**src/rtl/mem_arb2.sv**
```systemverilog
// Two-master round-robin arbiter in front of one shared memory slave.
// Read IDs go into an in-order FIFO so each slave response returns to the master that issued it.
module mem_arb2 #(
  parameter int RESP_FIFO_POW = 2
) (
  input  logic        clk_i,
  input  logic        rstn_i,

  input  logic        m0_req_i,
  input  logic        m0_we_i,
  input  logic [31:0] m0_addr_bi,
  input  logic [3:0]  m0_be_bi,
  input  logic [31:0] m0_wdata_bi,
  output logic        m0_ack_o,
  output logic        m0_resp_o,
  output logic [31:0] m0_rdata_bo,

  input  logic        m1_req_i,
  input  logic        m1_we_i,
  input  logic [31:0] m1_addr_bi,
  input  logic [3:0]  m1_be_bi,
  input  logic [31:0] m1_wdata_bi,
  output logic        m1_ack_o,
  output logic        m1_resp_o,
  output logic [31:0] m1_rdata_bo,

  output logic        s_req_o,
  output logic        s_we_o,
  output logic [31:0] s_addr_bo,
  output logic [3:0]  s_be_bo,
  output logic [31:0] s_wdata_bo,
  input  logic        s_ack_i,
  input  logic        s_resp_i,
  input  logic [31:0] s_rdata_bi,

  output logic        err_o
);

  localparam int DEPTH = 1 << RESP_FIFO_POW;
  localparam logic [RESP_FIFO_POW:0]   CNT_FULL = (RESP_FIFO_POW+1)'(DEPTH);
  localparam logic [RESP_FIFO_POW:0]   CNT_ONE  = (RESP_FIFO_POW+1)'(1);
  localparam logic [RESP_FIFO_POW-1:0] PTR_ONE  = RESP_FIFO_POW'(1);

  logic [RESP_FIFO_POW-1:0] r_wptr;
  logic [RESP_FIFO_POW-1:0] r_rptr;
  logic [RESP_FIFO_POW:0]   r_count;
  logic                     r_id_mem [DEPTH];
  logic                     r_last_gnt;
  logic                     r_err;

  logic w_sel;
  logic w_any_req;
  logic w_stall;
  logic w_xfer;
  logic w_push;
  logic w_pop;
  logic w_head;

  // Tie goes to the master that did not win the last accepted transfer
  always_comb begin
    w_sel = 1'b0;
    if (m0_req_i && m1_req_i) begin
      w_sel = ~r_last_gnt;
    end else if (m1_req_i) begin
      w_sel = 1'b1;
    end
  end

  assign w_any_req = m0_req_i | m1_req_i;
  assign w_stall   = (r_count == CNT_FULL);

  assign s_we_o     = w_sel ? m1_we_i     : m0_we_i;
  assign s_addr_bo  = w_sel ? m1_addr_bi  : m0_addr_bi;
  assign s_be_bo    = w_sel ? m1_be_bi    : m0_be_bi;
  assign s_wdata_bo = w_sel ? m1_wdata_bi : m0_wdata_bi;

  // Full FIFO blocks every request, even when a pop happens in the same cycle
  assign s_req_o  = w_any_req & ~w_stall & rstn_i;
  assign w_xfer   = s_req_o & s_ack_i;
  assign m0_ack_o = w_xfer & ~w_sel;
  assign m1_ack_o = w_xfer & w_sel;

  assign w_push = w_xfer & ~s_we_o;
  assign w_pop  = s_resp_i & (r_count != '0) & rstn_i;
  assign w_head = r_id_mem[r_rptr];

  assign m0_resp_o   = w_pop & ~w_head;
  assign m1_resp_o   = w_pop & w_head;
  assign m0_rdata_bo = m0_resp_o ? s_rdata_bi : '0;
  assign m1_rdata_bo = m1_resp_o ? s_rdata_bi : '0;

  assign err_o = r_err;

  always_ff @(posedge clk_i) begin
    if (!rstn_i) begin
      r_wptr     <= '0;
      r_rptr     <= '0;
      r_count    <= '0;
      r_last_gnt <= 1'b1;
      r_err      <= 1'b0;
    end else begin
      if (w_xfer) begin
        r_last_gnt <= w_sel;
      end
      if (w_push) begin
        r_wptr <= r_wptr + PTR_ONE;
      end
      if (w_pop) begin
        r_rptr <= r_rptr + PTR_ONE;
      end
      case ({w_push, w_pop})
        2'b10:   r_count <= r_count + CNT_ONE;
        2'b01:   r_count <= r_count - CNT_ONE;
        default: r_count <= r_count;
      endcase
      if (s_resp_i && (r_count == '0)) begin
        r_err <= 1'b1;
      end
    end
  end

  // ID storage is plain data; occupancy tracking makes stale entries harmless
  always_ff @(posedge clk_i) begin
    if (w_push) begin
      r_id_mem[r_wptr] <= w_sel;
    end
  end

endmodule

```
**config.mk**
```make
export PLATFORM = asap7
export DESIGN_NAME = mem_arb2
export DESIGN_NICKNAME = d
export VERILOG_FILES = /design/src/rtl/mem_arb2.sv
export SDC_FILE = /design/constraint.sdc
export NUM_CORES = 1
export LEC_CHECK = 0
export BUFFER_PORTS_ARGS = -buffer_cell BUFx2_ASAP7_75t_R
export CORE_ASPECT_RATIO = 0.5
export CORE_MARGIN = 2
export CORE_UTILIZATION = 35
export CORNER = WC
export CTS_CLUSTER_SIZE = 8
export DETAILED_ROUTE_END_ITERATION = 6
export PLACE_DENSITY = 0.79
export SLEW_MARGIN = 0
export SYNTH_ARGS = -nofsm -noshare
export SYNTH_HDL_FRONTEND = slang
export SYNTH_SLANG_ARGS = --single-unit
```
**constraint.sdc**
```tcl
# times in ps, capacitances in fF
create_clock -name clk_i -period 416 [get_ports clk_i]
set_input_delay 41.6 -clock clk_i [delete_from_list [all_inputs] [get_ports clk_i]]
set_output_delay 41.6 -clock clk_i [all_outputs]
set_load 0.5 [all_outputs]
```
# Word-level counts from Yosys, hierarchy flattened
# Memories as Yosys holds them, arrays and structs flattened. A register that Yosys moved wholly into a read port is not among the register bits.
# Cells that the tools add are included.
# totals
n_memories	1
word_cells	47
inputBits	176
ff_bits	9
romBits	0
out_inout_bits	139
ram_bits	4
latchBits	0
# memory_table
name	words	width	rd	rd_clocked_by_memory_dff	wr	line	text
r_id_mem	4	1	1	1	1	47	logic r_id_mem [DEPTH];
# classes
n_mux	13
eq_ne	3
div_mod_pow	0
shifts	0
addsub	4
reduce_logical	5
mul	0
n_bitwise	16
n_lt_le_gt_ge	0
# op_table
cell	count
two-way mux 32 bit	4
AND 1 bit	10
case mux 3 bit (2 select lines)	1
two-way mux 1 bit	5
NOT 1 bit	5
adder 2 x 1 -> 2 bit (second input constant)	2
two-way mux 2 bit	2
two-way mux 4 bit	1
adder 3 x 1 -> 3 bit (second input constant)	1
equality test 3 bit (second input constant)	1
logical NOT 3 bit	1
nonzero test 3 bit	1
subtractor 3 x 1 -> 3 bit (second input constant)	1
equality test 2 x 1 -> 1 bit (second input constant)	1
equality test 2 bit (second input constant)	1
logical AND 1 bit	2
nonzero test 2 bit	1
bitwise OR 1 bit	1

# Depth between registers and ports, before layout
# Gate-level depths: netlist (run 1).
# logic_depth
depth_word	8
mapped_depth	8
depth_no_buf	6

# Worst setup path after synthesis (run 1)
# No wires, ideal clock.
# synth_timing
kind	register to output
start	reg with a tool-made name
end	out m0_rdata_bo[22]
slack_ps	36.1
t_arrival_ps	338.3
stages_incl_launch_ff	7
t_required_ps	374.4
cell_sequence	DFFHQNx1 NAND2x1 OA211x2 AO21x1 NOR2x1 BUFx2 AND2x2
# synth_rtl
element	line	text
end, declared	16	output logic [31:0] m0_rdata_bo,

==> results.md, run 1 <==
- Sw Share: 28.9%
- Power share of the combinational group: 63.2%
- Worst-Margin Slew: 78.7 ps
- Netlist cell types: 24
- GPL Wtd Cong: 0.579
- Run status: finished, violations left
- Routed WL: 1900 um
- Pleak: 1210 nW
- Largest family of logic cells by synthesized area: simple AND/OR/NAND/NOR gates
- Worst-case clock buffer depth: 2
- Final global-route overflow total: 0
- Placed insts: 672
- Flop pwr share: 18.2%
- Dpl ws: 31.0 ps
- Rel. slew slack: 75.4%
- Largest delay share family, worst path: flip-flops
- Total CTS buffers: 3
- 1st-pass router iterations: 3
- Initial DRC count: 91
- Layout Cells excl Fill: 708
- Worst Slack Setup Final: -50.8 ps
- Cell internal pwr: 154 uW
- CTS root buffer: BUFx4
- Pwr per Cell Area: 3270 nW/um2
- All-Layer GR Usage: 10.9%
- Area delta synth->final: 110%
- Share of layout cells above drive strength 1: 73.8%
- Kind of critical path: register to output pin
- Crit Path Max Fanout: 33
- Violated checks: setup timing
- H-tree depth: 1
- Design Area, Final: 66.9 um2
- Worst VDD drop: 2.18 mV
- CP Cell Sequence: NAND2x1 -> OA211x2 -> AO21x2 -> NOR2x1 -> BUFx10 -> AND2x2 -> BUFx2
- Final-report setup violation count: 129
- Post-synthesis cell count: 327
- Placed cell area: 55.2 um2
- Routed wire per std cell: 2.68 um
- Worst reg2reg setup slack: 7 ps
- Flop and latch count out of synthesis: 15
- CTS tree: built
- Post-synthesis compound-gate area fraction: 27.8%
- Rows: 24
- Port buffer count: 314
- Clk network pwr share: 18.6%
- Boundary pin count: 315
- Synth top area share: 29.6%
- Fillcell total: 451
- Async S/R FF share, synth: 0%
- DR vias: 4682
- Simple-gate share of the synthesized area: 47.7%
- Crit. End Element: output pin
- RSZ-0062 raised after global routing: yes
- Element type at the critical path start: register
- Via/cell ratio: 6.61
- Die area: 188 um2
- Die Wd: 17.5 um
- Die height: 10.7 um
- Hold Buf Count CTS: 0
- Vias in the first global route: 4330
- Post-detailed-route count of antenna-violating nets: 0
- Warnings, synthesis: 1
- Critical Path Max Stage Delay: 100 ps
- F_max: 2.14 GHz
- Final hold vios: 0
- Ant diodes: 0
- Min-Delay Path Class: input pin to register
- Synthesized-area fraction occupied by adder cells: 0%
- Synth area leaders: AND2x2 (30%), AO21x1 (21%), DFFHQNx1 (14%)
- Min Tclk post-route: 467 ps
- Fin. max-slew vios: 0
- TritonCTS Sinks: 15
- Hold_sp: rstn_i
- Largest net degree at the start of global routing: 34
- Initial core utilization: 36.6%
- Worst Path Buf+Inv: 2
- Syn Area/Cell: 0.0975 um2
- Max-cap viol count: 0
- Layout net count: 837
- Residual DRC: 0
- Slowest stage cell on the critical path: DFFHQNx1
- Mapped Area: 31.9 um2
- Layout Skew: 4.86 ps
- Core area: 87.1 um2
- Post-synthesis xor/xnor area fraction: 2.01%
- Synth Flop Type: DFFHQNx1
- Mapped Nets: 503
- WP data required: 374 ps
- Cell taking the most area after synthesis: AND2x2
- Clk pin slew, worst setup/hold paths: 32 ps
- Sw power: 63.3 uW
- Detailed Place HPWL: 1470 um
- First-pass GRT wire length: 2530 um
- Clk Latency, worst-skew pair: 73 ps
- FF-to-FF Start: r_last_gnt$_SDFFE_PN1P_
- Final period util: 112%
- Critical Path AT: 425 ps
- Hold slack final: 34.0 ps
- Seq/Total Area, Yosys: 13.7%
[cells in the final DEF, fill, tap and decap left out, types with 3 or more instances in the layout]
| cell type | n |
|---|---|
| NAND2x1 | 5 |
| XNOR2x2 | 3 |
| INVx1 | 13 |
| OA211x2 | 5 |
| BUFx3 | 104 |
| OA21x2 | 6 |
| BUFx12f | 14 |
| AO21x1 | 75 |
| AOI21x1 | 4 |
| AND2x4 | 60 |
| OR3x1 | 5 |
| AND3x1 | 38 |
| DFFHQNx1 | 15 |
| BUFx2 | 223 |
| AND4x1 | 5 |
| NOR2x1 | 6 |
| AND2x2 | 48 |
| BUFx6f | 14 |
| BUFx4 | 3 |
[synth_stat cells, drive strengths merged (3+ instances only)]
cell type  number
AND2          108
OR3             5
AND4            5
AND3           38
BUF            29
INV            13
NOR2            6
OA21            5
XNOR2           3
NAND2           5
AO21           76
AOI21           4
DFFHQN         15
OA211           5
[cell families after synthesis]
family | Yosys count
xor+xnor | 4
buf+inv | 42
simple gates | 172
flops | 15
compound gates | 94
[routing by layer]
metal | wire length (um) | share of wire, % | vias to the layer above | GRT usage [%]
M7 | 0 | 0 | - | 0
M6 | 0 | 0 | 0 | 0
M5 | 277 | 15 | 0 | 8.37
M4 | 375 | 20 | 186 | 8.14
M3 | 709 | 37 | 519 | 18.6
M2 | 532 | 28 | 2206 | 19.3
M1 | - | - | 1771 | -
[worst reg2reg max path: stages (launching register included)]
cell,delay [ps]
DFFHQNx1,97
BUFx3,41
OAI21x1,21
BUFx6f,40
BUFx6f,34
AOI211x1,31
BUFx3,51
XNOR2x2,48
AND2x2,28
[final timing paths]
path                                                 to  cells after the start
worst max register to register  r_count[0]$_SDFFE_PN0P_                      8
worst min-delay path            r_last_gnt$_SDFFE_PN1P_                      3
worst max-delay path                    m0_rdata_bo[10]                      7
worst min register to register    r_id_mem[3]$_DFFE_PP_                      1
[layout make-up]
type / instances / area [um2] / area share, %
multi-input combinational: 271 / 28.3 / 42.3
tap: 48 / 1.40 / 2.09
inverter: 13 / 0.569 / 0.850
sequential: 15 / 4.37 / 6.54
timing repair buffer: 357 / 31.5 / 47.1
clock buffer: 4 / 0.744 / 1.11
[through the flow]
stage	power, mW	setup TNS, ps	utilization (%)
3_3_place_gp	0.138	0	63.4
6_report	0.219	-3752	76.8
5_1_grt	0.225	-5079	76.8
2_1_floorplan	0.0904	0	-
4_1_cts	0.207	-4267	72.7
3_5_place_dp	0.138	0	63.4
[power by group through the flow]
stage	Clock [mW]	Sequential, mW	Combinational (mW)
5_1_grt	0.0418	0.0399	0.144
3_5_place_dp	0	0.0411	0.0972
3_3_place_gp	0	0.0410	0.0969
2_1_floorplan	0	0.0410	0.0495
4_1_cts	0.0410	0.0398	0.126
6_report	0.0407	0.0398	0.138
[repair_timing]
action / in CTS / in global routing
setup buffers: 10 / 6
gates resized for setup: 173 / 64
pin swaps: 19 / 14
cloned: 12 / 6
setup endpoints to repair: 130 / 134
No activity file was read; power rests on OpenSTA's default activity.
==> run 2: changes to the inputs <==
Settings changed: CELL_PAD_IN_SITES_DETAIL_PLACEMENT set to 1, CELL_PAD_IN_SITES_GLOBAL_PLACEMENT set to 2, CORE_UTILIZATION 35 to 16, PLACE_DENSITY 0.79 to 0.8, SKIP_CTS_REPAIR_TIMING set to 1, SLEW_MARGIN 0 to not set.
==> results.md, run 2 (synthesis gave the netlist of run 1 again) <==
- Vias in the first global route: 4448 (+2.7%)
- Highest metal used: M5
- Final period util: 110% (-2.4 points)
- DR vias: 4399 (-6.0%)
- All-Layer GR Usage: 5.86% (-5.0 points)
- RSZ-0062 raised after global routing: yes
- Final hold vios: 0 (unchanged)
- Commonest non-fill, non-tap cell in the layout: BUFx2
- Violated checks: setup timing
- 1st-pass router iterations: 2 (-1)
- Element type at the critical path start: register
- Hold path cells: 3 (unchanged)
- Cell internal pwr: 122 uW (-21%)
- M3 WL: 724 um (+2.1%)
- Routed WL: 1850 um (-2.5%)
- CTS tree: built
- Power share of the combinational group: 65.1% (+1.9 points)
- Detailed Place HPWL: 1570 um (+6.6%)
- Ant diodes: 0 (unchanged)
- Clk Latency, worst-skew pair: 71 ps (about the same)
- Boundary pin count: 315 (unchanged)
- M2 WL: 533 um (+0.19%)
- Flop pwr share: 22.3% (+4.1 points)
- Fin. max-slew vios: 0 (unchanged)
- Placed cell area: 56.1 um2 (+1.5%)
- Final global-route overflow total: 0 (unchanged)
- Worst VDD drop: 1.19 mV (-45%)
- Initial DRC count: 53 (-42%)
- Worst Slack Setup Final: -40.9 ps (+9.86 ps)
- H-tree depth: 1 (unchanged)
- Critical Path AT: 415 ps (-10 ps)
- Final core utilization: 32.5% (-44 points)
- Post-detailed-route count of antenna-violating nets: 0 (unchanged)
- Residual DRC: 0 (unchanged)
- Core area: 193 um2 (+120%)
- Run status: finished, violations left
- Share of layout cells above drive strength 1: 73.4% (-0.41 points)
- Commonest cells after routing, fill and taps aside: BUFx2 (272), AO21x1 (75), AND2x2 (71)
- Total CTS buffers: 3 (unchanged)
- Layout Skew: 3.98 ps (-0.874 ps)
- Port buffer count: 314 (unchanged)
- Via/cell ratio: 6.13 (-7.4%)
- TritonCTS Sinks: 15 (unchanged)
- Final-report setup violation count: 117 (-9.3%)
- Rel. slew slack: 54.8% (-21 points)
- GPL Wtd Cong: 0.566 (-2.2%)
- Max-cap viol count: 0 (unchanged)
- Kind of critical path: register to output pin
- Layout net count: 823 (-1.7%)
- Worst-case clock buffer depth: 2 (unchanged)
- Die Wd: 24.0 um (+37%)
- Crit. End Element: output pin
- Largest net degree at the start of global routing: 54 (+59%)
- Worst-Margin Slew: 145 ps (+65.9 ps)
- Min-Delay Path Class: input pin to register
- Pleak: 1060 nW (-13%)
- Pwr per Cell Area: 2850 nW/um2 (-13%)
- Clk pin slew, worst setup/hold paths: 29 ps (-2 ps)
- Sw Share: 31.3% (+2.4 points)
- Die height: 14.0 um (+30%)
- CTS root buffer: BUFx4
- M4 Routed Length: 216 um (-42%)
- R2R depth: 6 (-2)
- Min Tclk post-route: 457 ps (-9.86 ps)
- Sw power: 56.0 uW (-12%)
- Routed wire per std cell: 2.57 um (-3.9%)
- F_max: 2.19 GHz (+2.2%)
- Initial core utilization: 16.5% (-20 points)
- Area delta synth->final: 96.6%
- Crit Path Max Fanout: 12 (-64%)
- Die area: 335 um2 (+78%)
- Rows: 36 (+50%)
- Design Area, Final: 62.7 um2 (-6.3%)
- WP data required: 374 ps (about the same)
- First-pass GRT wire length: 2510 um (-0.91%)
- Clk network pwr share: 12.6% (-6.0 points)
[run 2: final timing paths]
kind	slack (ps)	end	from
worst max register to register	3	r_wptr[0]$_SDFFE_PN0P_	r_last_gnt$_SDFFE_PN1P_
worst min register to register	81	r_id_mem[3]$_DFFE_PP_	r_id_mem[3]$_DFFE_PP_
worst max-delay path	-41	m0_rdata_bo[8]	register
worst min-delay path	35	r_last_gnt$_SDFFE_PN1P_	rstn_i
[run 2: critical path, stage by stage, from the launching register on]
cell and delay [ps]:
DFFHQNx1 98, NAND2x1 18, OA211x2 54, AO21x2 48
NOR2x2 27, BUFx6f 39, AND2x2 32, BUFx2 27
[run 2: per-stage QoR]
stage	setup TNS [ps]	setup WS, ps	total power [mW]	hold WS (ps)	instances
floorplan	0	36.1	0.0904	73.2	327
CTS	-4575	-55.7	0.161	35.8	702
finish	-3124	-40.9	0.179	34.5	718
detailed placement	0	24.8	0.139	82.6	698
global route	-4938	-58.1	0.187	36.4	718
global placement	0	31.0	0.139	80.0	698
[run 2: per-layer routing]
layer	vias up	GRT usage (%)
M1	1741	-
M2	2028	8.73
M3	375	10.2
M4	255	3.71
M5	0	7.01
M6	0	0
M7	-	0
[run 2: final cells by class]
type	instances	area, um2
well taps	72	2.10
repair buffers	344	28.3
clock buffers	4	0.379
flip-flops and latches	15	4.37
multi-input cells	270	26.9
fillers	1253	130
inverters	13	0.569
[run 2: power groups by stage]
| stage | logic (mW) | clock network (mW) | registers, mW |
|---|---|---|---|
| 6_report | 0.116 | 0.0226 | 0.0398 |
| 5_1_grt | 0.123 | 0.0242 | 0.0400 |
| 2_1_floorplan | 0.0495 | 0 | 0.0410 |
| 4_1_cts | 0.0986 | 0.0227 | 0.0399 |
| 3_5_place_dp | 0.0983 | 0 | 0.0411 |
| 3_3_place_gp | 0.0979 | 0 | 0.0410 |
==> run 3: changes to the inputs <==
Settings changed: BUFFER_PORTS_ARGS -buffer_cell BUFx2_ASAP7_75t_R to not set, CORE_UTILIZATION 16 to 29, DONT_BUFFER_PORTS set to 1, PLACE_DENSITY 0.8 to 0.79.
==> results.md, run 3 (synthesis gave the netlist of run 1 again) <==
- Initial core utilization: 30.8% (+14 points)
- Fillcell total: 643 (-49%)
- Final period util: 105% (-4.7 points)
- RR Endpoint: r_wptr[1]$_SDFFE_PN0P_
- Clk network pwr share: 18.0% (+5.4 points)
- Vias in the first global route: 3165 (-29%)
- R2R depth: 5 (-1)
- CTS tree: built
- Initial DRC count: 95 (+79%)
- WP data required: 374 ps (about the same)
- Worst Slack Setup Final: -21.4 ps (+19.5 ps)
- Sw power: 41.8 uW (-25%)
- Total CTS buffers: 3 (unchanged)
- Register area: 4.37 um2 (unchanged)
- Ant diodes: 0 (unchanged)
- Element type at the critical path start: register
- Detailed Place HPWL: 1340 um (-15%)
- First-pass GRT wire length: 2060 um (-18%)
- GPL Wtd Cong: 0.571 (+0.78%)
- Largest net degree at the start of global routing: 43 (-20%)
- Worst reg2reg setup slack: 48 ps (+44 ps)
- All-Layer GR Usage: 7.57% (+1.7 points)
- Boundary pin count: 315 (unchanged)
- Highest metal used: M5
- Clk pin slew, worst setup/hold paths: 27 ps (-2 ps)
- M2 WL: 394 um (-26%)
- Worst-Margin Slew: 101 ps (-43.4 ps)
- Via/cell ratio: 8.31 (+36%)
- Power, Total: 124 uW (-30%)
- Hold path cells: 2 (-1)
- Multi-input gate area: 24.8 um2 (-8.0%)
- CTS root buffer: BUFx4
- Rows: 26 (-28%)
- TritonCTS Sinks: 15 (unchanged)
- Routed WL: 1490 um (-19%)
- Post-detailed-route count of antenna-violating nets: 0 (unchanged)
- F_max: 2.29 GHz (+4.5%)
- Min Tclk post-route: 437 ps (-19.5 ps)
- Hold Path End: err_o$_SDFFE_PN0P_
- Worst VDD drop: 1.30 mV (+9.3%)
- Die area: 215 um2 (-36%)
- Final-report setup violation count: 48 (-59%)
- Critical Path AT: 396 ps (-20 ps)
- Min-Delay Path Class: input pin to register
- Worst-case clock buffer depth: 2 (unchanged)
- Share of layout cells above drive strength 1: 47.2% (-26 points)
- H-tree depth: 1 (unchanged)
- Final core utilization: 33.2% (+0.72 points)
- Crit Path Max Fanout: 11 (-1)
- Die height: 11.4 um (-18%)
- Cell internal pwr: 81.9 uW (-33%)
- Port buffer count: 0 (-100%)
- Run status: finished, violations left
- M3 WL: 542 um (-25%)
- 1st-pass router iterations: 4 (+2)
- Clk Latency, worst-skew pair: 71 ps (about the same)
- Residual DRC: 0 (unchanged)
- Commonest non-fill, non-tap cell in the layout: AND2x2
- Kind of critical path: register to output pin
- Core area: 103 um2 (-46%)
- Final global-route overflow total: 0 (unchanged)
- Hold_sp: s_resp_i
- Layout net count: 501 (-39%)
- Sw Share: 33.6% (+2.3 points)
- Pwr per Cell Area: 3620 nW/um2 (+27%)
- Die Wd: 18.8 um (-21%)
- Commonest cells after routing, fill and taps aside: AND2x2 (108), AO21x1 (75), AND3x1 (38)
- Rel. slew slack: 68.4% (+14 points)
- Crit. End Element: output pin
- Routed wire per std cell: 3.97 um (+54%)
- M4 Routed Length: 307 um (+42%)
- Max-cap viol count: 0 (unchanged)
- FF-to-FF Start: r_last_gnt$_SDFFE_PN1P_
- DR vias: 3123 (-29%)
- Layout Skew: 3.39 ps (-0.590 ps)
- Area delta synth->final: 7.68%
- Pleak: 525 nW (-50%)
- Fin. max-slew vios: 0 (unchanged)
- Flop pwr share: 32.1% (+9.8 points)
- Final hold vios: 0 (unchanged)
- Power share of the combinational group: 50.0% (-15 points)
- RSZ-0062 raised after global routing: yes
- Violated checks: setup timing
==> run 3: metrics by stage <==
stage | instances | TNS (ps) | hold slack [ps] | setup slack, ps | instance area, um2
final | 376 | -845 | 3.09 | -21.4 | 34.3
after CTS | 367 | -4606 | -32.9 | -50.3 | 32.8
after detailed placement | 363 | 0 | 47.2 | 30.2 | 32.4
after floorplan | 327 | 0 | 73.2 | 36.1 | 31.9
after global placement | 363 | 0 | 47.1 | 41.5 | 32.4
after global routing | 376 | -1548 | 1.78 | -35.7 | 34.3
==> run 3: critical path, stage by stage, from the launching register on <==
cell and delay (ps):
DFFHQNx1 100, NAND2x1 19, OA211x2 54, AO21x2 50, NOR2x2 29, BUFx6f 38, AND2x2 34
==> run 3: how the worst max path moves through the flow <==
stage	endpoint	slack, ps	depth (start not counted)
after floorplan	m0_rdata_bo[22]	36	6
after global placement	m1_rdata_bo[22]	42	5
after detailed placement	m1_rdata_bo[13]	30	5
after CTS	m1_rdata_bo[13]	-50	5
after global routing	m0_rdata_bo[16]	-36	6
final	m0_rdata_bo[13]	-21	6
==> run 3: power groups by stage <==
| stage | combinational [mW] | sequential (mW) | clock, mW |
|---|---|---|---|
| after detailed placement | 0.0550 | 0.0411 | 0 |
| final | 0.0621 | 0.0398 | 0.0223 |
| after global placement | 0.0537 | 0.0411 | 0 |
| after global routing | 0.0655 | 0.0400 | 0.0238 |
| after floorplan | 0.0495 | 0.0410 | 0 |
| after CTS | 0.0551 | 0.0399 | 0.0227 |
==> run 3: per-layer routing <==
layer  vias up  GRT usage (%)
M3         396           12.4
M5           0           7.53
M7           -              0
M4         186           8.37
M2        1444           10.1
M1        1097              -
M6           0              0
==> run 3: layout make-up <==
class                      count  area share [%]
tap                           52            4.42
clock buffer                   4            1.10
inverter                      13            1.70
timing repair buffer          22            7.86
multi-input combinational    270            72.2
sequential                    15            12.7
